This design was run with modified .lib files in place of the original ASAP7 PDK's. Gate delays, capacitances and power were changed (see the excerpt below), so these are not the results of the original ASAP7. The PDK's .lef, .gds and wire RC files are unchanged.

### src/rtl/spike_rate_encoder_if.sv
// Handshake and data bundle between a pixel source and the spike rate encoder.
// master drives start/pix; slave (the encoder) returns the spike train and window totals.
interface spike_rate_encoder_if #(
   parameter int N_CH    = 2,
   parameter int PIX_W   = 8,
   parameter int WIN_LEN = 16,
   parameter int CNT_W   = $clog2(WIN_LEN + 1)
);
   localparam int SW = (WIN_LEN > 1) ? $clog2(WIN_LEN) : 1;

   logic                    start;
   logic [N_CH*PIX_W-1:0]   pix;
   logic                    busy;
   logic                    x_valid;
   logic [N_CH-1:0]         x_spike;
   logic [SW-1:0]           step_idx;
   logic                    done;
   logic [N_CH*CNT_W-1:0]   spike_count;

   modport master (
      output start, pix,
      input  busy, x_valid, x_spike, step_idx, done, spike_count
   );

   modport slave (
      input  start, pix,
      output busy, x_valid, x_spike, step_idx, done, spike_count
   );
endinterface

### src/rtl/spike_rate_encoder.sv
// Bernoulli rate encoder: per-channel intensities become spike trains over a fixed
// window, driven by a 16-bit LFSR reseeded on every accepted start.
module spike_rate_encoder #(
   parameter int          N_CH      = 2,
   parameter int          PIX_W     = 8,
   parameter int          WIN_LEN   = 16,
   parameter logic [15:0] LFSR_SEED = 16'hACE1,
   parameter int          CNT_W     = $clog2(WIN_LEN + 1)
) (
   input logic                 clk,
   input logic                 reset,
   spike_rate_encoder_if.slave bus
);
   localparam int SW = (WIN_LEN > 1) ? $clog2(WIN_LEN) : 1;

   typedef enum logic [1:0] {IDLE, RUN, DONE} state_t;

   state_t                  state;
   logic [15:0]             lfsr;
   logic [N_CH*PIX_W-1:0]   pix_q;
   logic [SW-1:0]           k;
   logic [N_CH-1:0]         spike;
   logic                    busy_q;
   logic                    x_valid_q;
   logic                    done_q;
   logic [N_CH-1:0]         x_spike_q;
   logic [SW-1:0]           step_q;
   logic [N_CH*CNT_W-1:0]   cnt_q;

   // Full-scale intensity forces a spike, since rnd < all-ones misses rnd == all-ones.
   always_comb begin
      spike = '0;
      for (int unsigned c = 0; c < N_CH; c++) begin
         spike[c] = (lfsr[c*PIX_W +: PIX_W] < pix_q[c*PIX_W +: PIX_W]) ||
                    (pix_q[c*PIX_W +: PIX_W] == '1);
      end
   end

   always_ff @(posedge clk) begin
      if (reset) begin
         state     <= IDLE;
         lfsr      <= LFSR_SEED;
         pix_q     <= '0;
         k         <= '0;
         busy_q    <= 1'b0;
         x_valid_q <= 1'b0;
         x_spike_q <= '0;
         step_q    <= '0;
         done_q    <= 1'b0;
         cnt_q     <= '0;
      end else begin
         unique case (state)
            IDLE: begin
               done_q    <= 1'b0;
               x_valid_q <= 1'b0;
               x_spike_q <= '0;
               busy_q    <= bus.start;
               if (bus.start) begin
                  pix_q <= bus.pix;
                  lfsr  <= LFSR_SEED;
                  cnt_q <= '0;
                  k     <= '0;
                  state <= RUN;
               end
            end
            RUN: begin
               x_valid_q <= 1'b1;
               x_spike_q <= spike;
               step_q    <= k;
               k         <= k + SW'(1);
               lfsr      <= {lfsr[14:0], lfsr[15] ^ lfsr[13] ^ lfsr[12] ^ lfsr[10]};
               for (int unsigned c = 0; c < N_CH; c++) begin
                  cnt_q[c*CNT_W +: CNT_W] <= cnt_q[c*CNT_W +: CNT_W] + CNT_W'(spike[c]);
               end
               if (k == SW'(WIN_LEN - 1)) state <= DONE;
            end
            DONE: begin
               x_valid_q <= 1'b0;
               x_spike_q <= '0;
               done_q    <= 1'b1;
               state     <= IDLE;
            end
            default: state <= IDLE;
         endcase
      end
   end

   assign bus.busy        = busy_q;
   assign bus.x_valid     = x_valid_q;
   assign bus.x_spike     = x_spike_q;
   assign bus.step_idx    = step_q;
   assign bus.done        = done_q;
   assign bus.spike_count = cnt_q;
endmodule

### src/flat_wrapper.sv
// flat-port wrapper written by rule: the top's interface ports become plain ports
module spike_rate_encoder_flat 
#(
   parameter int          N_CH      = 2,
   parameter int          PIX_W     = 8,
   parameter int          WIN_LEN   = 16,
   parameter logic [15:0] LFSR_SEED = 16'hACE1,
   parameter int          CNT_W     = $clog2(WIN_LEN + 1)
)
  (clk, reset, bus_start, bus_pix, bus_busy, bus_x_valid, bus_x_spike, bus_step_idx, bus_done, bus_spike_count);
  spike_rate_encoder_if #(.N_CH(N_CH), .PIX_W(PIX_W), .WIN_LEN(WIN_LEN), .CNT_W(CNT_W)) bus_i ();
  input logic clk;
  input logic reset;
  input wire logic [$bits(bus_i.start)-1:0] bus_start;
  input wire logic [$bits(bus_i.pix)-1:0] bus_pix;
  output wire logic [$bits(bus_i.busy)-1:0] bus_busy;
  output wire logic [$bits(bus_i.x_valid)-1:0] bus_x_valid;
  output wire logic [$bits(bus_i.x_spike)-1:0] bus_x_spike;
  output wire logic [$bits(bus_i.step_idx)-1:0] bus_step_idx;
  output wire logic [$bits(bus_i.done)-1:0] bus_done;
  output wire logic [$bits(bus_i.spike_count)-1:0] bus_spike_count;
  assign bus_i.start = bus_start;
  assign bus_i.pix = bus_pix;
  assign bus_busy = bus_i.busy;
  assign bus_x_valid = bus_i.x_valid;
  assign bus_x_spike = bus_i.x_spike;
  assign bus_step_idx = bus_i.step_idx;
  assign bus_done = bus_i.done;
  assign bus_spike_count = bus_i.spike_count;
  spike_rate_encoder #(.N_CH(N_CH), .PIX_W(PIX_W), .WIN_LEN(WIN_LEN), .LFSR_SEED(LFSR_SEED), .CNT_W(CNT_W)) u_core (.clk(clk), .reset(reset), .bus(bus_i));
endmodule
### config.mk
export PLATFORM = asap7
export DESIGN_NAME = spike_rate_encoder_flat
export DESIGN_NICKNAME = d
export VERILOG_FILES = /design/src/rtl/spike_rate_encoder_if.sv /design/src/rtl/spike_rate_encoder.sv /design/src/flat_wrapper.sv
export SDC_FILE = /design/constraint.sdc
export NUM_CORES = 1
export LEC_CHECK = 0
export ABC_AREA = 1
export BUFFER_PORTS_ARGS = -buffer_cell BUFx2_ASAP7_75t_R
export CORE_MARGIN = 1
export CORE_UTILIZATION = 60
export CORNER = TC
export CTS_CLUSTER_DIAMETER = 10
export DETAILED_ROUTE_END_ITERATION = 6
export GPL_TIMING_DRIVEN = 0
export PLACE_DENSITY = 0.79
export SLEW_MARGIN = 20
export SYNTH_ARGS = -nofsm -noshare
export SYNTH_HDL_FRONTEND = slang
export SYNTH_SLANG_ARGS = --single-unit
export TC_NLDM_LIB_FILES = /design/modified/asap7sc7p5t_AO_RVT_TT_nldm_211120.lib /design/modified/asap7sc7p5t_INVBUF_RVT_TT_nldm_220122.lib /design/modified/asap7sc7p5t_OA_RVT_TT_nldm_211120.lib /design/modified/asap7sc7p5t_SIMPLE_RVT_TT_nldm_211120.lib /design/modified/asap7sc7p5t_SEQ_RVT_TT_nldm_220123.lib
### constraint.sdc
# times in ps, capacitances in fF
create_clock -name clk -period 1140 [get_ports clk]
set_input_delay 171 -clock clk [delete_from_list [all_inputs] [get_ports clk]]
set_output_delay 171 -clock clk [all_outputs]
set_load 0.5 [all_outputs]
### asap7_excerpts/config.mk
# From asap7/config.mk (excerpt)
# The design's config.mk overrides what is set with ?=.
export DONT_USE_CELLS          = *x1p*_ASAP7* *xp*_ASAP7*
export DONT_USE_CELLS          += SDF* ICG*
export PLACE_DENSITY ?= 0.60
export MIN_ROUTING_LAYER       ?= M2
export MIN_CLK_ROUTING_LAYER   ?= M4
export MAX_ROUTING_LAYER       ?= M7
### asap7_excerpts/tech.lef
# From asap7/lef/asap7_tech_1x_201209.lef (excerpt)
LAYER M2
  TYPE ROUTING ;
  DIRECTION HORIZONTAL ;
  WIDTH 0.018 ;
  PITCH 0.045 0.036 ;
END M2
LAYER M3
  TYPE ROUTING ;
  DIRECTION VERTICAL ;
  PITCH 0.036 ;
  WIDTH 0.018 ;
END M3
LAYER M4
  TYPE ROUTING ;
  DIRECTION HORIZONTAL ;
  PITCH 0.048 ;
  WIDTH 0.024 ;
END M4
LAYER M5
  TYPE ROUTING ;
  DIRECTION VERTICAL ;
  PITCH 0.048 ;
  WIDTH 0.024 ;
END M5
LAYER M6
  TYPE ROUTING ;
  DIRECTION HORIZONTAL ;
  PITCH 0.064 ;
  WIDTH 0.032 ;
END M6
LAYER M7
  TYPE ROUTING ;
  DIRECTION VERTICAL ;
  PITCH 0.064 ;
  WIDTH 0.032 ;
  TYPE ROUTING ;
  DIRECTION VERTICAL ;
END M7
# From asap7/lef/asap7sc7p5t_28_R_1x_220121a.lef (excerpt)
SITE asap7sc7p5t
  CLASS CORE ;
  SIZE 0.054 BY 0.270 ;
END asap7sc7p5t
### asap7_excerpts/setRC.tcl
# From asap7/setRC.tcl (excerpt)
# kohm/um and fF/um, for estimates until the routed wires are extracted.
set_layer_rc -layer M2 -resistance 4.62311E-02 -capacitance 1.84542E-01
set_layer_rc -layer M3 -resistance 3.63251E-02 -capacitance 1.53955E-01
set_layer_rc -layer M4 -resistance 2.03083E-02 -capacitance 1.89434E-01
set_layer_rc -layer M5 -resistance 1.93005E-02 -capacitance 1.71593E-01
set_layer_rc -layer M6 -resistance 1.18619E-02 -capacitance 1.76146E-01
set_layer_rc -layer M7 -resistance 1.25311E-02 -capacitance 1.47030E-01
set_wire_rc -signal -resistance 3.23151E-02 -capacitance 1.73323E-01
set_wire_rc -clock -resistance 5.13971E-02 -capacitance 1.44549E-01
### asap7_excerpts/modified/cells.lib
/* modified .lib: these are not the original PDK's values */
/* Excerpt of the modified library that the flow read. Cells: for some kinds of gate, the type with
   the most instances after synthesis (run 1). Some cells of the worst setup path after layout (run
   1) are included. Some of that path's arcs have their delay table, with only the index points near
   the path's slews and loads. Of an arc's conditions, only those that set its delay on the path are
   kept. The other tables are samples, cut to their first index points. Units and nominal
   conditions, the same in each file, are given once. Other cells, attributes and tables are
   omitted. */
/* /design/modified/asap7sc7p5t_AO_RVT_TT_nldm_211120.lib (modified) */
library (asap7sc7p5t_AO_RVT_TT_nldm_211120) {
  delay_model : table_lookup;
  capacitive_load_unit (1,ff);
  leakage_power_unit : "1pW";
  time_unit : "1ps";
  voltage_unit : "1V";
  nom_voltage : 0.7;
  lu_table_template (delay_template_7x7_x1) {
    variable_1 : input_net_transition;
    variable_2 : total_output_net_capacitance;
  }
  cell (AO21x1_ASAP7_75t_R) {
    area : 0.08748;
    leakage_power () {
      value : 120.12;
    }
    pin (Y) {
      direction : output;
      function : "(A1 * A2) + (B)";
      timing () {
        related_pin : "B";
        timing_sense : positive_unate;
        timing_type : combinational;
        when : "(!A1 * A2)";
        cell_fall (delay_template_7x7_x1) {
          index_1 ("10, 20");
          index_2 ("0.72, 1.44");
          values ( \
            "34.4111, 39.1714", \
            "38.4031, 43.1318" \
          );
        }
      }
    }
    pin (A1) {
      direction : input;
      capacitance : 0.500422;
      rise_capacitance : 0.500422;
      fall_capacitance : 0.492731;
    }
    pin (A2) {
      direction : input;
      capacitance : 0.513018;
      rise_capacitance : 0.513018;
      fall_capacitance : 0.512649;
    }
    pin (B) {
      direction : input;
      capacitance : 0.513663;
      rise_capacitance : 0.508059;
      fall_capacitance : 0.513663;
    }
  }
}
/* /design/modified/asap7sc7p5t_INVBUF_RVT_TT_nldm_220122.lib (modified) */
library (asap7sc7p5t_INVBUF_RVT_TT_nldm_211120) {
  lu_table_template (delay_template_7x7_x1) {
    variable_1 : input_net_transition;
    variable_2 : total_output_net_capacitance;
  }
  cell (BUFx2_ASAP7_75t_R) {
    area : 0.0729;
    leakage_power () {
      value : 114.598;
    }
    pin (Y) {
      direction : output;
      function : "A";
      timing () {
        related_pin : "A";
        timing_sense : positive_unate;
        timing_type : combinational;
        cell_fall (delay_template_7x7_x1) {
          index_1 ("5, 10, 20");
          index_2 ("5.76, 11.52");
          values ( \
            "36.4215, 49.5838", \
            "38.7438, 51.9068", \
            "43.5411, 56.8428" \
          );
        }
      }
    }
    pin (A) {
      direction : input;
      capacitance : 0.566336;
      rise_capacitance : 0.566336;
      fall_capacitance : 0.566284;
    }
  }
  cell (INVx1_ASAP7_75t_R) {
    area : 0.04374;
    leakage_power () {
      value : 27.6258;
    }
    pin (Y) {
      direction : output;
      function : "!A";
    }
    pin (A) {
      direction : input;
      capacitance : 0.632327;
      rise_capacitance : 0.632327;
      fall_capacitance : 0.63204;
    }
  }
  cell (INVx2_ASAP7_75t_R) {
    area : 0.05832;
    pin (Y) {
      direction : output;
      function : "!A";
      timing () {
        related_pin : "A";
        timing_sense : negative_unate;
        timing_type : combinational;
        cell_rise (delay_template_7x7_x1) {
          index_1 ("20, 40");
          index_2 ("2.88, 5.76");
          values ( \
            "22.5252, 31.5864", \
            "30.5269, 42.273" \
          );
        }
      }
    }
    pin (A) {
      direction : input;
      capacitance : 1.21667;
      rise_capacitance : 1.21667;
      fall_capacitance : 1.21544;
    }
  }
}
/* /design/modified/asap7sc7p5t_OA_RVT_TT_nldm_211120.lib (modified) */
library (asap7sc7p5t_OA_RVT_TT_nldm_211120) {
  lu_table_template (delay_template_7x7_x1) {
    variable_1 : input_net_transition;
    variable_2 : total_output_net_capacitance;
  }
  power_lut_template (power_template_7x7_x1) {
    variable_1 : input_transition_time;
    variable_2 : total_output_net_capacitance;
  }
  cell (OA21x2_ASAP7_75t_R) {
    area : 0.10206;
    leakage_power () {
      value : 163.596;
    }
    pin (Y) {
      direction : output;
      function : "(A1 * B) + (A2 * B)";
      timing () {
        related_pin : "B";
        timing_sense : positive_unate;
        timing_type : combinational;
        when : "(A1 * !A2)";
        cell_fall (delay_template_7x7_x1) {
          index_1 ("40, 80, 160");
          index_2 ("1.44, 2.88");
          values ( \
            "37.4807, 41.5706", \
            "48.5613, 52.963", \
            "63.6059, 68.5318" \
          );
        }
      }
      internal_power () {
        related_pin : "B";
        when : "(!A1 * A2)";
        rise_power (power_template_7x7_x1) {
          index_1 ("5, 10, 20");
          index_2 ("1.44, 2.88");
          values ( \
            "0.262597, 0.275287", \
            "0.256999, 0.269306", \
            "0.250672, 0.25637" \
          );
        }
      }
    }
    pin (A1) {
      direction : input;
      capacitance : 0.510309;
      rise_capacitance : 0.503373;
      fall_capacitance : 0.510309;
    }
    pin (A2) {
      direction : input;
      capacitance : 0.5381;
      rise_capacitance : 0.53721;
      fall_capacitance : 0.5381;
    }
    pin (B) {
      direction : input;
      capacitance : 0.526842;
      rise_capacitance : 0.526842;
      fall_capacitance : 0.519902;
    }
  }
}
/* /design/modified/asap7sc7p5t_SIMPLE_RVT_TT_nldm_211120.lib (modified) */
library (asap7sc7p5t_SIMPLE_RVT_TT_nldm_211120) {
  lu_table_template (delay_template_7x7_x1) {
    variable_1 : input_net_transition;
    variable_2 : total_output_net_capacitance;
  }
  power_lut_template (power_template_7x7_x1) {
    variable_1 : input_transition_time;
    variable_2 : total_output_net_capacitance;
  }
  cell (AND3x1_ASAP7_75t_R) {
    area : 0.08748;
    leakage_power () {
      value : 69.5244;
    }
    pin (Y) {
      direction : output;
      function : "(A * B * C)";
      timing () {
        related_pin : "A";
        timing_sense : positive_unate;
        timing_type : combinational;
        cell_rise (delay_template_7x7_x1) {
          index_1 ("5, 10, 20");
          index_2 ("0.72, 1.44");
          values ( \
            "43.3683, 50.8575", \
            "45.934, 53.5168", \
            "51.6089, 58.9737" \
          );
        }
      }
    }
    pin (A) {
      direction : input;
      capacitance : 0.589755;
      rise_capacitance : 0.589102;
      fall_capacitance : 0.589755;
    }
    pin (B) {
      direction : input;
      capacitance : 0.553015;
      rise_capacitance : 0.553015;
      fall_capacitance : 0.541101;
    }
    pin (C) {
      direction : input;
      capacitance : 0.55229;
      rise_capacitance : 0.55229;
      fall_capacitance : 0.539277;
    }
  }
  cell (NAND2x1_ASAP7_75t_R) {
    area : 0.08748;
    leakage_power () {
      value : 66.6019;
    }
    pin (Y) {
      direction : output;
      function : "(!A) + (!B)";
      timing () {
        related_pin : "B";
        timing_sense : negative_unate;
        timing_type : combinational;
        cell_fall (delay_template_7x7_x1) {
          index_1 ("40, 80");
          index_2 ("0.72, 1.44, 2.88");
          values ( \
            "19.3556, 25.3488, 34.7507", \
            "23.9717, 32.0818, 45.0306" \
          );
        }
      }
      internal_power () {
        related_pin : "B";
        rise_power (power_template_7x7_x1) {
          index_1 ("5, 10");
          index_2 ("0.72, 1.44");
          values ( \
            "0.228796, 0.237897", \
            "0.219795, 0.226926" \
          );
        }
      }
    }
    pin (A) {
      direction : input;
      capacitance : 0.841656;
      rise_capacitance : 0.841656;
      fall_capacitance : 0.810875;
    }
    pin (B) {
      direction : input;
      capacitance : 0.841781;
      rise_capacitance : 0.840517;
      fall_capacitance : 0.841781;
    }
  }
  cell (NOR2x1_ASAP7_75t_R) {
    area : 0.08748;
    leakage_power () {
      value : 77.9597;
    }
    pin (Y) {
      direction : output;
      function : "(!A * !B)";
      timing () {
        related_pin : "B";
        timing_sense : negative_unate;
        timing_type : combinational;
        cell_rise (delay_template_7x7_x1) {
          index_1 ("5, 10, 20, 40, 80");
          index_2 ("0.72, 1.44, 2.88, 5.76");
          values ( \
            "15.1247, 20.5397, 31.0366, 51.6032", \
            "17.8727, 23.4221, 33.8052, 54.4784", \
            "22.5913, 29.1184, 39.7863, 60.5299", \
            "28.8431, 37.5616, 51.2635, 72.583", \
            "36.6166, 48.4987, 66.7935, 95.4386" \
          );
        }
      }
    }
    pin (A) {
      direction : input;
      capacitance : 0.811102;
      rise_capacitance : 0.780632;
      fall_capacitance : 0.811102;
    }
    pin (B) {
      direction : input;
      capacitance : 0.823916;
      rise_capacitance : 0.823916;
      fall_capacitance : 0.821915;
    }
  }
  cell (OR4x1_ASAP7_75t_R) {
    area : 0.10206;
    leakage_power () {
      value : 51.5196;
    }
    pin (Y) {
      direction : output;
      function : "(A) + (B) + (C) + (D)";
      timing () {
        related_pin : "A";
        timing_sense : positive_unate;
        timing_type : combinational;
        cell_rise (delay_template_7x7_x1) {
          index_1 ("5, 10");
          index_2 ("0.72, 1.44, 2.88");
          values ( \
            "18.6252, 22.8558, 30.8916", \
            "20.9641, 25.1748, 33.218" \
          );
        }
      }
    }
    pin (A) {
      direction : input;
      capacitance : 0.643869;
      rise_capacitance : 0.643869;
      fall_capacitance : 0.639898;
    }
    pin (B) {
      direction : input;
      capacitance : 0.596003;
      rise_capacitance : 0.58436;
      fall_capacitance : 0.596003;
    }
    pin (C) {
      direction : input;
      capacitance : 0.591599;
      rise_capacitance : 0.579991;
      fall_capacitance : 0.591599;
    }
    pin (D) {
      direction : input;
      capacitance : 0.612611;
      rise_capacitance : 0.599175;
      fall_capacitance : 0.612611;
    }
  }
  cell (XOR2x2_ASAP7_75t_R) {
    area : 0.16038;
    leakage_power () {
      value : 186.65;
    }
    pin (Y) {
      direction : output;
      function : "(A * !B) + (!A * B)";
      timing () {
        related_pin : "A";
        timing_sense : positive_unate;
        timing_type : combinational;
        when : "!B";
        cell_rise (delay_template_7x7_x1) {
          index_1 ("5, 10");
          index_2 ("1.44, 2.88");
          values ( \
            "30.9084, 36.1503", \
            "32.527, 37.7654" \
          );
        }
      }
    }
    pin (A) {
      direction : input;
      capacitance : 0.994504;
      rise_capacitance : 0.906279;
      fall_capacitance : 0.994504;
    }
    pin (B) {
      direction : input;
      capacitance : 1.04979;
      rise_capacitance : 1.04979;
      fall_capacitance : 1.04148;
    }
  }
}
/* /design/modified/asap7sc7p5t_SEQ_RVT_TT_nldm_220123.lib (modified) */
library (asap7sc7p5t_SEQ_RVT_TT_nldm_220123) {
  lu_table_template (delay_template_7x7) {
    variable_1 : input_net_transition;
    variable_2 : total_output_net_capacitance;
  }
  power_lut_template (passive_power_template_7x1) {
    variable_1 : input_transition_time;
  }
  cell (DFFHQNx1_ASAP7_75t_R) {
    area : 0.2916;
    leakage_power () {
      value : 165.411;
    }
    pin (QN) {
      direction : output;
      function : "IQN";
      timing () {
        related_pin : "CLK";
        timing_sense : non_unate;
        timing_type : rising_edge;
        cell_rise (delay_template_7x7) {
          index_1 ("5, 10, 20");
          index_2 ("0.72, 1.44, 2.88");
          values ( \
            "52.5119, 57.9695, 66.8583", \
            "54.4447, 59.9085, 68.7991", \
            "58.094, 63.5593, 72.449" \
          );
        }
      }
    }
    pin (CLK) {
      direction : input;
      capacitance : 0.403526;
      rise_capacitance : 0.403297;
      fall_capacitance : 0.403526;
      internal_power () {
        when : "(!D * !QN)";
        fall_power (passive_power_template_7x1) {
          index_1 ("5, 10, 20");
          values ( \
            "0.614006, 0.610333, 0.604021" \
          );
        }
      }
    }
    pin (D) {
      direction : input;
      capacitance : 0.474999;
      rise_capacitance : 0.474999;
      fall_capacitance : 0.47235;
    }
    ff (IQN,IQNN) {
      clocked_on : "CLK";
      next_state : "!D";
    }
  }
}
(results with the modified .lib)
# Word level (Yosys, flattened, before mapping)
# Cells that the tools add are included.
[word_totals]
mem_count = 0
mem_bits_ro = 0
mem_bits_rw = 0
wordCells = 47
inputBits = 19
ff_bits = 57
latch_bits = 0
[op_classes]
n_reduce_logical = 10
addsub = 3
n_bitwise = 3
div = 0
eq_ne = 7
multipliers = 0
mux = 12
shifts = 0
magnitude_cmp = 2
[op_table]
columns = ["op", "n"]
rows = [
  ["$pmux 16 s2", 1],
  ["$pmux 10 s2", 1],
  ["$eq 8x8->1 const B", 2],
  ["$lt 8x8->1", 2],
  ["$mux 16", 1],
  ["$add 5x1->5", 2],
  ["$mux 10", 1],
  ["$pmux 2 s2", 2],
  ["$pmux 4 s2", 1],
  ["$reduce_and 2->1", 3],
  ["$reduce_bool 2->1", 3],
  ["$add 4x1->4 const B", 1],
  ["$eq 4x4->1 const B", 1],
  ["$mux 2", 2],
  ["$mux 4", 1],
  ["$pmux 1 s2", 2],
  ["$xor 1x1->1", 3],
  ["$eq 2x1->1 const B", 1],
  ["$eq 2x2->1 const B", 1],
  ["$logic_not 2->1", 1],
  ["$logic_or 1x1->1", 2],
  ["$ne 2x1->1 const B", 1],
  ["$ne 2x2->1 const B", 1],
  ["$reduce_or 2->1", 1],
]

# Logic depth before layout (Yosys ltp)
# Gate-level depths: netlist (run 1).
[logic_depth]
depth_word = 4
mapped_depth = 11
ltp_nobuf = 11

# Worst setup path after synthesis (run 1)
# No wires, ideal clock.
[synth_path]
path_type = "input to register"
startpoint = "input port bus_start"
endpoint = "register u_core.pix_q[10]"
arrival_time_ps = 421.6
setup_time_ps = 22.7
n_path_buf = 2
stages = 6
path_slack_ps = 695.7
path_cell_list = "INVx1 -> NOR2x1 -> INVx2 -> BUFx4f -> BUFx2 -> OA21x2"
[synth_between]
elab_chain_len = 1
[synth_lines]
columns = ["item", "line_no", "text"]
rows = [
  ["start, declared", "flat_wrapper.sv:14", "input wire logic [$bits(bus_i.start)-1:0] bus_start;"],
  ["$reduce_and 2->1 (no line)", "n/a", ""],
  ["end signal, assigned", "spike_rate_encoder.sv:59", "pix_q <= bus.pix;"],
  ["end, declared", "spike_rate_encoder.sv:20", "logic [N_CH*PIX_W-1:0] pix_q;"],
]
# Every way passes these cells.
# A chain may end at the register's enable or synchronous reset.

# The excerpt's cells in the synthesized netlist (run 1)
[synth_cells_by_type]
columns = ["cell", "n", "area_um2"]
rows = [
  ["INVx1", 58, 2.537],
  ["DFFHQNx1", 57, 16.621],
  ["NAND2x1", 36, 3.149],
  ["BUFx2", 33, 2.406],
  ["OA21x2", 32, 3.266],
  ["NOR2x1", 22, 1.925],
  ["AO21x1", 13, 1.137],
  ["INVx2", 9, 0.525],
  ["XOR2x2", 8, 1.283],
  ["OR4x1", 3, 0.306],
  ["AND3x1", 3, 0.262],
  ["types not in the excerpt (21)", 88, 11.358],
  ["all cells", 362, 44.775],
]

# Cell delays on the worst setup path of the routed design (run 1)
# Loads are pin plus wire capacitance. Wire resistance can move a delay away from a plain table lookup.
[layout_launch]
path_type = "input to register"
port_arrival_ps = 171.0
[layout_path_arcs]
columns = ["cell", "arc", "edge_in_out", "wire_delay_in_ps", "input_transition_ps", "output_load_fF", "cell_delay_ps", "t_out_ps"]
rows = [
  ["BUFx2", "A->Y", "fall->fall", 0.0, 0.1, 6.56, 35.0, 206.0],
  ["INVx2", "A->Y", "fall->rise", 1.8, 38.8, 4.25, 35.4, 243.2],
  ["NAND2x1", "B->Y", "rise->fall", 0.2, 43.3, 1.61, 27.0, 270.5],
  ["NOR2x1", "B->Y", "fall->rise", 0.1, 31.9, 5.24, 63.3, 333.9],
  ["INVx1", "A->Y", "rise->fall", 0.5, 98.3, 4.54, 67.4, 401.8],
  ["OA21x2", "B->Y", "fall->fall", 0.4, 83.6, 0.60, 46.7, 448.8],
  ["AO21x1", "B->Y", "fall->fall", 0.0, 12.3, 0.89, 36.4, 485.3],
  ["NOR2x1", "B->Y", "fall->rise", 0.1, 18.2, 0.55, 20.2, 505.5],
]
[layout_capture]
arrival_time_ps = 505.6
required_time_ps = 1204.7
path_slack_ps = 699.1

(results with the modified .lib)
==> summary.txt, run 1 <==
GRT
  • Maximum number of pins on one net before global-route repair: 11
  • First-pass GRT wire length: 1.279 mm
  • Sum of overflow across all layers after global routing: 0
  • Vias in the first global route: 3,013
  • GRT Util Overall: 8.815%

Timing
  • Slew at the pin closest to its max-slew limit: 100.6 ps
  • Clock Skews: 6.790 ps
  • Final hold viol count: 0
  • Final max-slew violation count: 0
  • Max frequency: 2268 MHz
  • Number of endpoints failing setup at the final stage: 0
  • Setup slack after layout: 699.1 ps
  • Fraction of the cycle the final worst path needs: 38.67%
  • Setup repair after global routing missed its margin: false
  • Rel. slew slack: 68.56%
  • Clock period minus worst slack: 440.9 ps
  • Final-layout setup total negative slack: 0 ps

Die
  • Starting density of the core: 62.30%
  • Floorplan die width: 10.64 um
  • Die Outline Area: 113.2 um^2
  • Core Area: 71.86 um^2
  • Height of the die: 10.64 um
  • I/O pin count: 38
  • Row Count: 31

Clock tree
  • Buffer cell driving the clock tree root: BUFx2_ASAP7_75t_R
  • Largest buffer count on any clock path: 2
  • Clock latency on the worst-skew pair: 84 ps
  • Number of buffers created by CTS: 9
  • CTS tree: done
  • Htree depth: 3
  • CTS resizes: 0
  • Number of post-CTS setup repair buffers: 0
  • Total number of clock tree sinks: 57
  • Number of buffers added to fix hold violations after cts: 0
  • Reg clk slew, reported paths: 38 ps

Power
  • Switching power summed over all nets: 0.04086 mW
  • Power per unit of standard cell area: 3020 nW/um^2
  • Combinational Power Share: 25.0%
  • Cell Int Power: 0.1126 mW
  • Leakage dissipation: 34.87 nW
  • Fraction of power consumed by the clock network: 27.0%
  • VDD IR-drop max: 893.9 uV
  • Relative contribution of sequential cells to total power: 48.0%
  • Sw frac: 26.62%

Drt
  • Vias: 3,094
  • Post-DR vias/cell: 6.486
  • Number of DRC markers in iteration 0: 56
  • First drt pass iteration count: 4
  • Post-route DRC: 0
  • Total length of routed wires: 772 um
  • Average wire per cell in the routed design: 1.618 um
  • Remaining antenna violation count after routing: 0

Critical path
  • Type of the worst setup path: input port to flip-flop
  • Largest driver fanout on the critical path: 9
  • Critical path capture point type: flip-flop
  • Maximum single-stage delay on the critical path: 67 ps
  • Critical path's top delay family: buffers and inverters
  • Data required time at the worst endpoint: 1205 ps
  • Buf+Inv Stages, Crit Path: 3
  • Critical Path Slowest Stage Cell: INVx1_ASAP7_75t_R
  • Type of element launching the critical path: input port
  • Most prevalent standard cell on the critical path: NOR2x1_ASAP7_75t_R
  • Cells along the critical path: BUFx2 > INVx2 > NAND2x1 > NOR2x1 > INVx1 > OA21x2 > AO21x1 > NOR2x1
  • Critical path data arrival time: 506 ps

Placement
  • Port-buffer cells: 37
  • Post-Place Worst Slack: 615.8 ps
  • RD Place Congestion: 0.5792
  • Total half-perimeter wirelength after legalization and detailed placement: 588 um

Synthesis
  • Syn Nets: 381
  • Main flop type after synthesis: DFFHQNx1_ASAP7_75t_R
  • Fraction of the yosys area taken by sequential cells: 37.12%
  • Yosys warns: 1
  • Post-synthesis adder-cell area fraction: 0%
  • Count of distinct cell types in the synthesized netlist: 32
  • Post-synthesis average cell area: 0.1237 um^2
  • Fraction of the mapped netlist area in simple logic gates: 18.17%
  • Dominant combinational cell family by area after synthesis: compound AO/OA/AOI/OAI gates
  • Number of instances in the synthesized netlist: 362
  • Post-synthesis compound-gate area fraction: 26.25%
  • Fraction of registers with async set or reset after synthesis: 0%
  • Post-synthesis register bit count: 57
  • Area of the mapped netlist: 44.78 um^2
  • Xor/xnor cell area share of the yosys netlist: 5.047%

Layout
  • FILL cells: 431
  • Fraction of layout instances using a drive strength above 1: 40.72%
  • Fin nets: 429
  • Signed area change from the synthesized netlist to the final layout: 13.51%
  • Most frequent cells in the layout: BUFx2_ASAP7_75t_R (80), INVx1_ASAP7_75t_R (58), DFFHQNx1_ASAP7_75t_R (57)
  • # diodes: 0
  • Most common cell after layout, fill and taps aside: BUFx2_ASAP7_75t_R

Run status
  • Run status: finished clean

Run
  • Reported max-cap violation count: 0

Worst hold path
  • Type of the most critical hold path: flip-flop to flip-flop
[final timing paths]
kind / startpoint / endpoint / slack, ps / cells past startpoint
max: reset / u_core.bus.spike_count[3] / 699 / 8
min: u_core.bus.x_spike[1] / u_core.bus.x_spike[1] / 64 / 1
max reg2reg: u_core.state[0] / u_core.bus.spike_count[1] / 700 / 7
min reg2reg: u_core.bus.x_spike[1] / u_core.bus.x_spike[1] / 64 / 1
[stage by stage]
step	total power [mW]	cell area, um^2	util (%)	instances	hold slack [ps]
after global routing	0.1573	50.83	70.72	477	66.54
after global placement	0.1145	49.28	68.57	461	64.53
after CTS	0.1535	50.83	70.72	477	64.39
after detailed placement	0.1149	49.28	68.57	461	64.79
final	0.1535	50.83	70.72	477	64.40
after floorplan	0.1091	44.78	-	362	60.68
[metal layers]
layer	vias up	global-route usage, %	share of wire (%)	wire, um
M6	0	0	0	0
M3	176	18.74	50	385
M2	1631	19.03	38	295
M5	0	2.663	3.6	28
M1	1247	-	-	-
M4	40	2.164	8.3	64
M7	-	0	0	0
[registers in the layout (all words and copies together), names as in the netlist]
signal	count
u_core.bus.busy	1
u_core.bus.done	1
u_core.bus.spike_count	10
u_core.bus.step_idx	4
u_core.bus.x_spike	2
u_core.bus.x_valid	1
u_core.k	4
u_core.lfsr	16
u_core.pix_q	16
u_core.state	2
[Yosys cell counts (all sizes together) (3+ instances only)]
| cell type | count | area share, % |
|---|---|---|
| BUF | 37 | 6.4 |
| DFFHQN | 57 | 37 |
| XOR2 | 8 | 2.9 |
| NAND2 | 39 | 8.0 |
| NAND3 | 3 | 1.1 |
| OA21 | 32 | 7.3 |
| OAI21 | 16 | 4.2 |
| OA211 | 11 | 2.9 |
| AND3 | 3 | 0.59 |
| AO221 | 7 | 2.3 |
| OAI22 | 3 | 0.98 |
| OR4 | 4 | 0.94 |
| AOI21 | 12 | 3.1 |
| AO21 | 13 | 2.5 |
| XNOR2 | 6 | 2.2 |
| INV | 68 | 7.0 |
| AO32 | 8 | 2.1 |
| NOR2 | 28 | 6.3 |
[power by group through the flow]
stage	combinational [mW]	sequential [mW]	clock [mW]
floorplan	0.0332	0.0760	0
global placement	0.0380	0.0765	0
detailed placement	0.0384	0.0765	0
CTS	0.0385	0.0737	0.0413
global route	0.0402	0.0740	0.0431
finish	0.0384	0.0736	0.0415
[final cells by class]
type,count,area (um^2),share of cell area [%]
Clock inverter,2,0.1166,0.2295
Buffer,37,2.872,5.651
Inverter,68,3.135,6.168
Timing Repair Buffer,37,2.697,5.307
Multi-Input combinational cell,200,22.15,43.57
Clock buffer,14,1.429,2.811
Sequential cell,57,16.62,32.70
Tap cell,62,1.808,3.557
[cell families (layout without fill, tap and decap cells)]
kind of cell,after synthesis,count (layout)
compound gates,104,104
flops,57,57
buf+inv,105,158
simple gates,82,82
xor+xnor,14,14
(Power assumes the default switching activity.)
==> run 2: changes to the inputs <==
--- a/config.mk
+++ b/config.mk
@@ -5,15 +5,15 @@
 export SDC_FILE = /design/constraint.sdc
 export NUM_CORES = 1
 export LEC_CHECK = 0
-export ABC_AREA = 1
+export ABC_AREA = 0
 export BUFFER_PORTS_ARGS = -buffer_cell BUFx2_ASAP7_75t_R
 export CORE_MARGIN = 1
-export CORE_UTILIZATION = 60
+export CORE_UTILIZATION = 58
 export CORNER = TC
 export CTS_CLUSTER_DIAMETER = 10
 export DETAILED_ROUTE_END_ITERATION = 6
 export GPL_TIMING_DRIVEN = 0
-export PLACE_DENSITY = 0.79
+export PLACE_DENSITY = 0.77
 export SLEW_MARGIN = 20
 export SYNTH_ARGS = -nofsm -noshare
 export SYNTH_HDL_FRONTEND = slang
==> constraint.sdc (replaced) <==
# times in ps, capacitances in fF
create_clock -name clk -period 436 [get_ports clk]
set_input_delay 65.4 -clock clk [delete_from_list [all_inputs] [get_ports clk]]
set_output_delay 65.4 -clock clk [all_outputs]
set_load 0.5 [all_outputs]
(results with the modified .lib)
==> run 2 against run 1 <==
  * Clock power rose by 110%
  * Power rose to 2.9 times the previous value
  * Register-to-register slack got worse by 700 ps
  * First-iteration DRC count rose by 45%
  * Clock skew rose by 1.7 ps
  * Worst hold slack got worse by 25 ps
  * Synthesized cell count fell by 10%
==> summary.txt, run 2 <==
Run status
  • Run status: finished clean

Critical path
  • Critical path's top delay family: compound AO/OA/AOI/OAI gates
  • Critical path data arrival time: 509 ps (+3 ps)
  • Cells along the critical path: INVx2 > AO222x2 > OR4x1 > AO21x1 > AO21x1 > BUFx3 > BUFx6f > AOI211x1 > OA21x2
  • Critical Path Slowest Stage Cell: DFFHQNx1_ASAP7_75t_R
  • Type of the worst setup path: flip-flop to flip-flop
  • Critical path capture point type: flip-flop
  • Buf+Inv Stages, Crit Path: 3 (unchanged)
  • Most prevalent standard cell on the critical path: AO21x1_ASAP7_75t_R
  • Data required time at the worst endpoint: 510 ps (-694 ps)
  • Largest driver fanout on the critical path: 6 (-3)
  • Maximum single-stage delay on the critical path: 80 ps (+12 ps)
  • Type of element launching the critical path: flip-flop

Clock tree
  • Total number of clock tree sinks: 57 (unchanged)
  • Clock latency on the worst-skew pair: 88 ps (+4 ps)
  • Number of buffers added to fix hold violations after cts: 0 (unchanged)
  • Buffer cell driving the clock tree root: BUFx2_ASAP7_75t_R
  • Reg clk slew, reported paths: 43 ps (+5 ps)
  • CTS tree: done
  • Htree depth: 3 (unchanged)
  • Largest buffer count on any clock path: 2 (unchanged)
  • Number of buffers created by CTS: 9 (unchanged)

Layout
  • # diodes: 0 (unchanged)
  • Most frequent cells in the layout: BUFx2_ASAP7_75t_R (79), DFFHQNx1_ASAP7_75t_R (56), INVx1_ASAP7_75t_R (44)
  • FILL cells: 352 (-18%)
  • Non-filler cells in the finished layout: 449 (-5.9%)
  • Fraction of layout instances using a drive strength above 1: 48.07% (+7.3 points)
  • Post-route standard cell area excluding fillers: 48.58 um^2 (-4.4%)
  • Fin nets: 403 (-6.1%)
  • Signed area change from the synthesized netlist to the final layout: 17.78%
  • Most common cell after layout, fill and taps aside: BUFx2_ASAP7_75t_R

Placement
  • Total half-perimeter wirelength after legalization and detailed placement: 547.6 um (-6.9%)
  • Port-buffer cells: 37 (unchanged)
  • Number of placed cells counting well taps: 421 (-8.7%)
  • Total cell area at the placement stage: 45.71 um^2 (-7.2%)
  • Post-Place Worst Slack: -37.23 ps (-653.0 ps)
  • RD Place Congestion: 0.5503 (-5.0%)

Synthesis
  • Dominant cell type by area after synthesis: DFFHQNx1_ASAP7_75t_R
  • Most area-consuming cells after synthesis: DFFHQNx1_ASAP7_75t_R (40%), OA211x2_ASAP7_75t_R (8.2%), BUFx2_ASAP7_75t_R (6.4%)
  • Area fraction of the dominant cell type after synthesis: 40.30% (+3.2 points)
  • Yosys warns: 1 (unchanged)
  • Syn Nets: 343 (-10%)
  • Count of distinct cell types in the synthesized netlist: 33 (+3.1%)
  • Post-synthesis register bit count: 57 (unchanged)
  • Post-synthesis average cell area: 0.1273 um^2 (+2.9%)
  • Fraction of the yosys area taken by sequential cells: 40.30% (+3.2 points)
  • Main flop type after synthesis: DFFHQNx1_ASAP7_75t_R
  • Top-count cell post-synth: DFFHQNx1_ASAP7_75t_R
  • Number of instances in the synthesized netlist: 324 (-10%)
  • Fraction of registers with async set or reset after synthesis: 0% (unchanged)
  • Top post-synthesis cells by count: DFFHQNx1_ASAP7_75t_R (57), INVx1_ASAP7_75t_R (49), BUFx2_ASAP7_75t_R (36)
  • Area of the mapped netlist: 41.25 um^2 (-7.9%)

Drt
  • Vias: 3,003 (-2.9%)
  • M4 WL post-DR: 75 um (+17%)
  • Average wire per cell in the routed design: 1.686 um (+4.2%)
  • First drt pass iteration count: 3 (-1)
  • Sum of M3 wire segment lengths after detailed routing: 355 um (-7.8%)
  • Post-route DRC: 0 (unchanged)
  • M2 Wirelength: 304 um (+3.1%)
  • Remaining antenna violation count after routing: 0 (unchanged)
  • Post-DR vias/cell: 6.688 (+3.1%)
  • Number of DRC markers in iteration 0: 81 (+45%)
  • Total length of routed wires: 757 um (-1.9%)

Timing
  • Clock Skews: 8.468 ps (+1.678 ps)
  • Final hold viol count: 0 (unchanged)
  • Setup repair after global routing missed its margin: true
  • Final max-slew violation count: 0 (unchanged)
  • Rel. slew slack: 61.95% (-6.6 points)
  • Fraction of the cycle the final worst path needs: 99.66%
  • Setup slack after layout: 1.472 ps (-697.6 ps)
  • Max frequency: 2301 MHz
  • Clock period minus worst slack: 434.5 ps
  • Slew at the pin closest to its max-slew limit: 121.8 ps (+21.17 ps)
  • Number of endpoints failing setup at the final stage: 0 (unchanged)

GRT
  • Sum of overflow across all layers after global routing: 0 (unchanged)
  • Maximum number of pins on one net before global-route repair: 12 (+1)
  • Vias in the first global route: 2,698 (-10%)
  • GRT Util Overall: 8.794% (-0.021 points)
  • First-pass GRT wire length: 1.223 mm (-4.4%)

Power
  • VDD IR-drop max: 2162 uV (+140%)
  • Total power after layout: 0.4382 mW (+190%)
  • Fraction of power consumed by the clock network: 20.0% (-7.0 points)
  • Combinational Power Share: 33.1% (+8.1 points)
  • Switching power summed over all nets: 0.1295 mW (+220%)
  • Sw frac: 29.56% (+2.9 points)
  • Cell Int Power: 0.3086 mW (+170%)
  • Leakage dissipation: 33.91 nW (-2.7%)
  • Power per unit of standard cell area: 9019 nW/um^2 (+200%)
  • Relative contribution of sequential cells to total power: 46.9% (-1.1 points)

Die
  • I/O pin count: 38 (unchanged)
  • Core Area: 67.80 um^2 (-5.7%)
  • Die Outline Area: 108.8 um^2 (-3.8%)
  • Height of the die: 10.43 um (-1.9%)
  • Starting density of the core: 60.84% (-1.5 points)
  • Floorplan die width: 10.43 um (-1.9%)
  • Row Count: 30 (-3.2%)

Run
  • Reported max-cap violation count: 0 (unchanged)

Worst hold path
  • Type of the most critical hold path: input port to flip-flop
## run 2: cells by family (layout without fill, tap and decap cells)
kind of cell | after synthesis | in the layout | share of synthesized area [%]
AO/OA/AOI/OAI | 97 | 97 | 27.04
buffers and inverters | 86 | 151 | 11.77
AND/OR/NAND/NOR | 73 | 73 | 16.76
flip-flops | 57 | 57 | 40.30
XOR/XNOR | 9 | 9 | 3.499
adder cells (fa/ha/maj) | 2 | 2 | 0.6363
## run 2: cell type report
type	count	area [um^2]	area share (%)
Sequential cell	57	16.64	34.24
Clock buffer	9	0.6561	1.351
Timing Repair Buffer	51	4.155	8.553
Inverter	49	2.216	4.562
Clock inverter	7	0.5103	1.050
Multi-Input combinational cell	181	20.08	41.33
Buffer	35	2.581	5.312
Tap cell	60	1.750	3.601
## run 2: metrics by stage
stage / TNS (ps) / util (%) / hold WS, ps
CTS: -3.088 / 70.99 / 37.69
global placement: -303.3 / 67.42 / 64.61
detailed placement: -350.6 / 67.42 / 65.28
floorplan: 0 / - / 61.03
global route: -34.75 / 71.66 / 33.46
finish: 0 / 71.66 / 39.65
## run 2: timing repair
item	in CTS	in global routing
pin swaps	4	3
setup buffers	12	2
setup endpoints to repair	31	17
gates cloned	0	0
gates resized for setup	4	6
## run 2: worst register-to-register path, stage delays in order, from the launching register on
cell,delay (ps)
DFFHQNx1_ASAP7_75t_R,80
INVx2_ASAP7_75t_R,20
AO222x2_ASAP7_75t_R,66
OR4x1_ASAP7_75t_R,50
AO21x1_ASAP7_75t_R,37
AO21x1_ASAP7_75t_R,38
BUFx3_ASAP7_75t_R,39
BUFx6f_ASAP7_75t_R,31
AOI211x1_ASAP7_75t_R,22
OA21x2_ASAP7_75t_R,39
## run 2: path summary, 6_finish.rpt
path                          endpoint  slack (ps)             from  cells after the start
max          u_core.bus.spike_count[4]           1  u_core.pix_q[7]                      9
min                   u_core.pix_q[12]          40      bus_pix[12]                      3
max reg2reg  u_core.bus.spike_count[4]           1  u_core.pix_q[7]                      9
min reg2reg             u_core.lfsr[1]          60   u_core.lfsr[0]                      1
## run 2: layer usage
layer / GRT usage (%) / up-vias / part of all wire, %
M1: - / 1215 / -
M2: 20.16 / 1618 / 40
M3: 16.51 / 144 / 47
M4: 3.954 / 26 / 9.9
M5: 2.383 / 0 / 2.9
M6: 0 / 0 / 0
M7: 0 / - / 0
## run 2: power by group through the flow
stage	logic [mW]	registers, mW	clock network [mW]
2_1_floorplan	0.114	0.212	0
3_3_place_gp	0.131	0.214	0
3_5_place_dp	0.132	0.214	0
4_1_cts	0.142	0.205	0.0881
5_1_grt	0.151	0.207	0.0929
6_report	0.145	0.206	0.0876
==> run 3: changes to the inputs <==
--- a/config.mk
+++ b/config.mk
@@ -10,9 +10,7 @@
 export CORE_MARGIN = 1
 export CORE_UTILIZATION = 58
 export CORNER = TC
-export CTS_CLUSTER_DIAMETER = 10
 export DETAILED_ROUTE_END_ITERATION = 6
-export GPL_TIMING_DRIVEN = 0
 export PLACE_DENSITY = 0.77
 export SLEW_MARGIN = 20
 export SYNTH_ARGS = -nofsm -noshare
(results with the modified .lib)
==> run 3 against run 2 <==
  * Global-route usage shrank 0.24 points
  * Clock-buffer cell count grew 2
  * Worst hold slack lost 22 ps
==> summary.txt, run 3 (synthesis gave the netlist of run 2 again) <==
Run status
  • Run status: finished clean

Placement
  • RD Place Congestion: 0.5636 (+2.4%)
  • Port-buffer cells: 37 (unchanged)
  • Total half-perimeter wirelength after legalization and detailed placement: 540.4 um (-1.3%)
  • Number of placed cells counting well taps: 407 (-3.3%)

Layout
  • Signed area change from the synthesized netlist to the final layout: 13.08%
  • FILL cells: 364 (+3.4%)
  • Fraction of layout instances using a drive strength above 1: 42.90% (-5.2 points)
  • Most common cell after layout, fill and taps aside: DFFHQNx1_ASAP7_75t_R
  • Non-filler cells in the finished layout: 426 (-5.1%)
  • Fin nets: 380 (-5.7%)
  • # diodes: 0 (unchanged)
  • Most frequent cells in the layout: DFFHQNx1_ASAP7_75t_R (57), INVx1_ASAP7_75t_R (48), BUFx2_ASAP7_75t_R (47)

Drt
  • Post-DR vias/cell: 6.737 (+0.73%)
  • Vias: 2,870 (-4.4%)
  • Average wire per cell in the routed design: 1.737 um (+3.0%)
  • Total length of routed wires: 740 um (-2.2%)
  • Remaining antenna violation count after routing: 0 (unchanged)
  • Number of DRC markers in iteration 0: 76 (-6.2%)
  • First drt pass iteration count: 4 (+1)
  • Post-route DRC: 0 (unchanged)

Timing
  • Rel. slew slack: 44.66% (-17 points)
  • Max frequency: 2353 MHz (+2.2%)
  • Slew at the pin closest to its max-slew limit: 177.1 ps (+55.31 ps)
  • Clock Skews: 8.361 ps (-0.1072 ps)
  • Final max-slew violation count: 0 (unchanged)
  • Final hold viol count: 0 (unchanged)
  • Clock period minus worst slack: 425.0 ps (-9.542 ps)
  • Number of endpoints failing setup at the final stage: 0 (unchanged)
  • Fraction of the cycle the final worst path needs: 97.47% (-2.2 points)
  • Setup repair after global routing missed its margin: false

Critical path
  • Worst setup path startpoint: u_core.pix_q[14]
  • Worst R2R Start: u_core.pix_q[14]
  • Critical path capture point type: flip-flop
  • Type of element launching the critical path: flip-flop
  • Largest driver fanout on the critical path: 3 (-3)
  • Critical path data arrival time: 497 ps (-12 ps)
  • Data required time at the worst endpoint: 508 ps (-3 ps)
  • Type of the worst setup path: flip-flop to flip-flop

Clock tree
  • Number of buffers created by CTS: 9 (unchanged)
  • Clock latency on the worst-skew pair: 88 ps (about the same)
  • Reg clk slew, reported paths: 39 ps (-4 ps)
  • Htree depth: 3 (unchanged)
  • Largest buffer count on any clock path: 2 (unchanged)
  • Total number of clock tree sinks: 57 (unchanged)
  • CTS tree: done
  • Number of buffers added to fix hold violations after cts: 0 (unchanged)
  • Buffer cell driving the clock tree root: BUFx2_ASAP7_75t_R

Power
  • Leakage dissipation: 32.08 nW (-5.4%)
  • Fraction of power consumed by the clock network: 21.0% (+1.0 points)
  • Sw frac: 28.36% (-1.2 points)
  • Total power after layout: 0.4310 mW (-1.6%)
  • Power per unit of standard cell area: 9241 nW/um^2 (+2.5%)
  • Relative contribution of sequential cells to total power: 47.2% (+0.3 points)
  • VDD IR-drop max: 2377 uV (+10%)
  • Switching power summed over all nets: 0.1222 mW (-5.6%)
  • Combinational Power Share: 31.8% (-1.3 points)
  • Cell Int Power: 0.3088 mW (about the same)

GRT
  • Vias in the first global route: 2,744 (+1.7%)
  • Maximum number of pins on one net before global-route repair: 30 (+18)
  • First-pass GRT wire length: 1.206 mm (-1.4%)
  • Sum of overflow across all layers after global routing: 0 (unchanged)
  • GRT Util Overall: 8.549% (-0.24 points)

Die
  • Starting density of the core: 60.84% (unchanged)
  • Row Count: 30 (unchanged)
  • I/O pin count: 38 (unchanged)
  • Height of the die: 10.43 um (unchanged)
  • Core Area: 67.80 um^2 (unchanged)
  • Floorplan die width: 10.43 um (unchanged)
  • Die Outline Area: 108.8 um^2 (unchanged)

Run
  • Reported max-cap violation count: 0 (unchanged)

Worst hold path
  • Type of the most critical hold path: input port to flip-flop
  • Start point of the worst min-delay path: bus_pix[5]
## run 3: routing by layer
layer | vias up | GRT usage (%) | wire, um
M6 | 0 | 0 | 0
M2 | 1525 | 19.95 | 308
M1 | 1169 | - | -
M5 | 0 | 2.383 | 22
M4 | 25 | 3.659 | 60
M3 | 151 | 15.85 | 349
M7 | - | 0 | 0
## run 3: critical path: stages (launching register included)
cell and delay [ps]:
DFFHQNx1_ASAP7_75t_R 68, BUFx3_ASAP7_75t_R 36, XNOR2x2_ASAP7_75t_R 44, AND5x1_ASAP7_75t_R 85, OAI21x1_ASAP7_75t_R 30, BUFx3_ASAP7_75t_R 40, NAND3x1_ASAP7_75t_R 28, AO22x1_ASAP7_75t_R 44
AO21x1_ASAP7_75t_R 34
## run 3: area by class of cell
class	count	area [um^2]	share of cell area, %
inverters	49	2.158	4.626
flip-flops and latches	57	16.62	35.64
well taps	60	1.750	3.751
multi-input cells	181	19.84	42.54
clock inverters	5	0.3353	0.7190
clock buffers	11	0.9040	1.938
repair buffers	63	5.030	10.78
## run 3: worst paths after layout
path         depth (start not counted)  slack, ps                         to
min                                  2         17            u_core.pix_q[5]
max                                  8         11  u_core.bus.spike_count[8]
min reg2reg                          1         59             u_core.lfsr[1]
max reg2reg                          8         11  u_core.bus.spike_count[8]
## run 3: timing repair
item	CTS	global route
resized for setup	1	2
pin swaps	0	1
cloned	0	0
setup endpoints to repair	3	4
hold endpoints to repair	0	0
setup buffers	1	2
## run 3: per-stage QoR
stage	utilization, %	hold slack, ps	TNS [ps]	worst slack [ps]	area [um^2]
floorplan	-	61.03	0	1.972	41.26
global route	68.80	8.684	0	0.4079	46.64
global placement	66.39	64.87	0	3.203	45.01
CTS	68.37	14.26	0	2.069	46.35
finish	68.80	17.26	0	11.01	46.64
detailed placement	66.39	66.29	-2.730	-2.730	45.01
## run 3: power by group through the flow
stage          clock (mW)  sequential [mW]  combinational [mW]
2_1_floorplan           0            0.212               0.114
3_3_place_gp            0            0.211               0.133
3_5_place_dp            0            0.211               0.134
4_1_cts            0.0915            0.203               0.135
5_1_grt            0.0965            0.204               0.143
6_report           0.0905            0.203               0.137
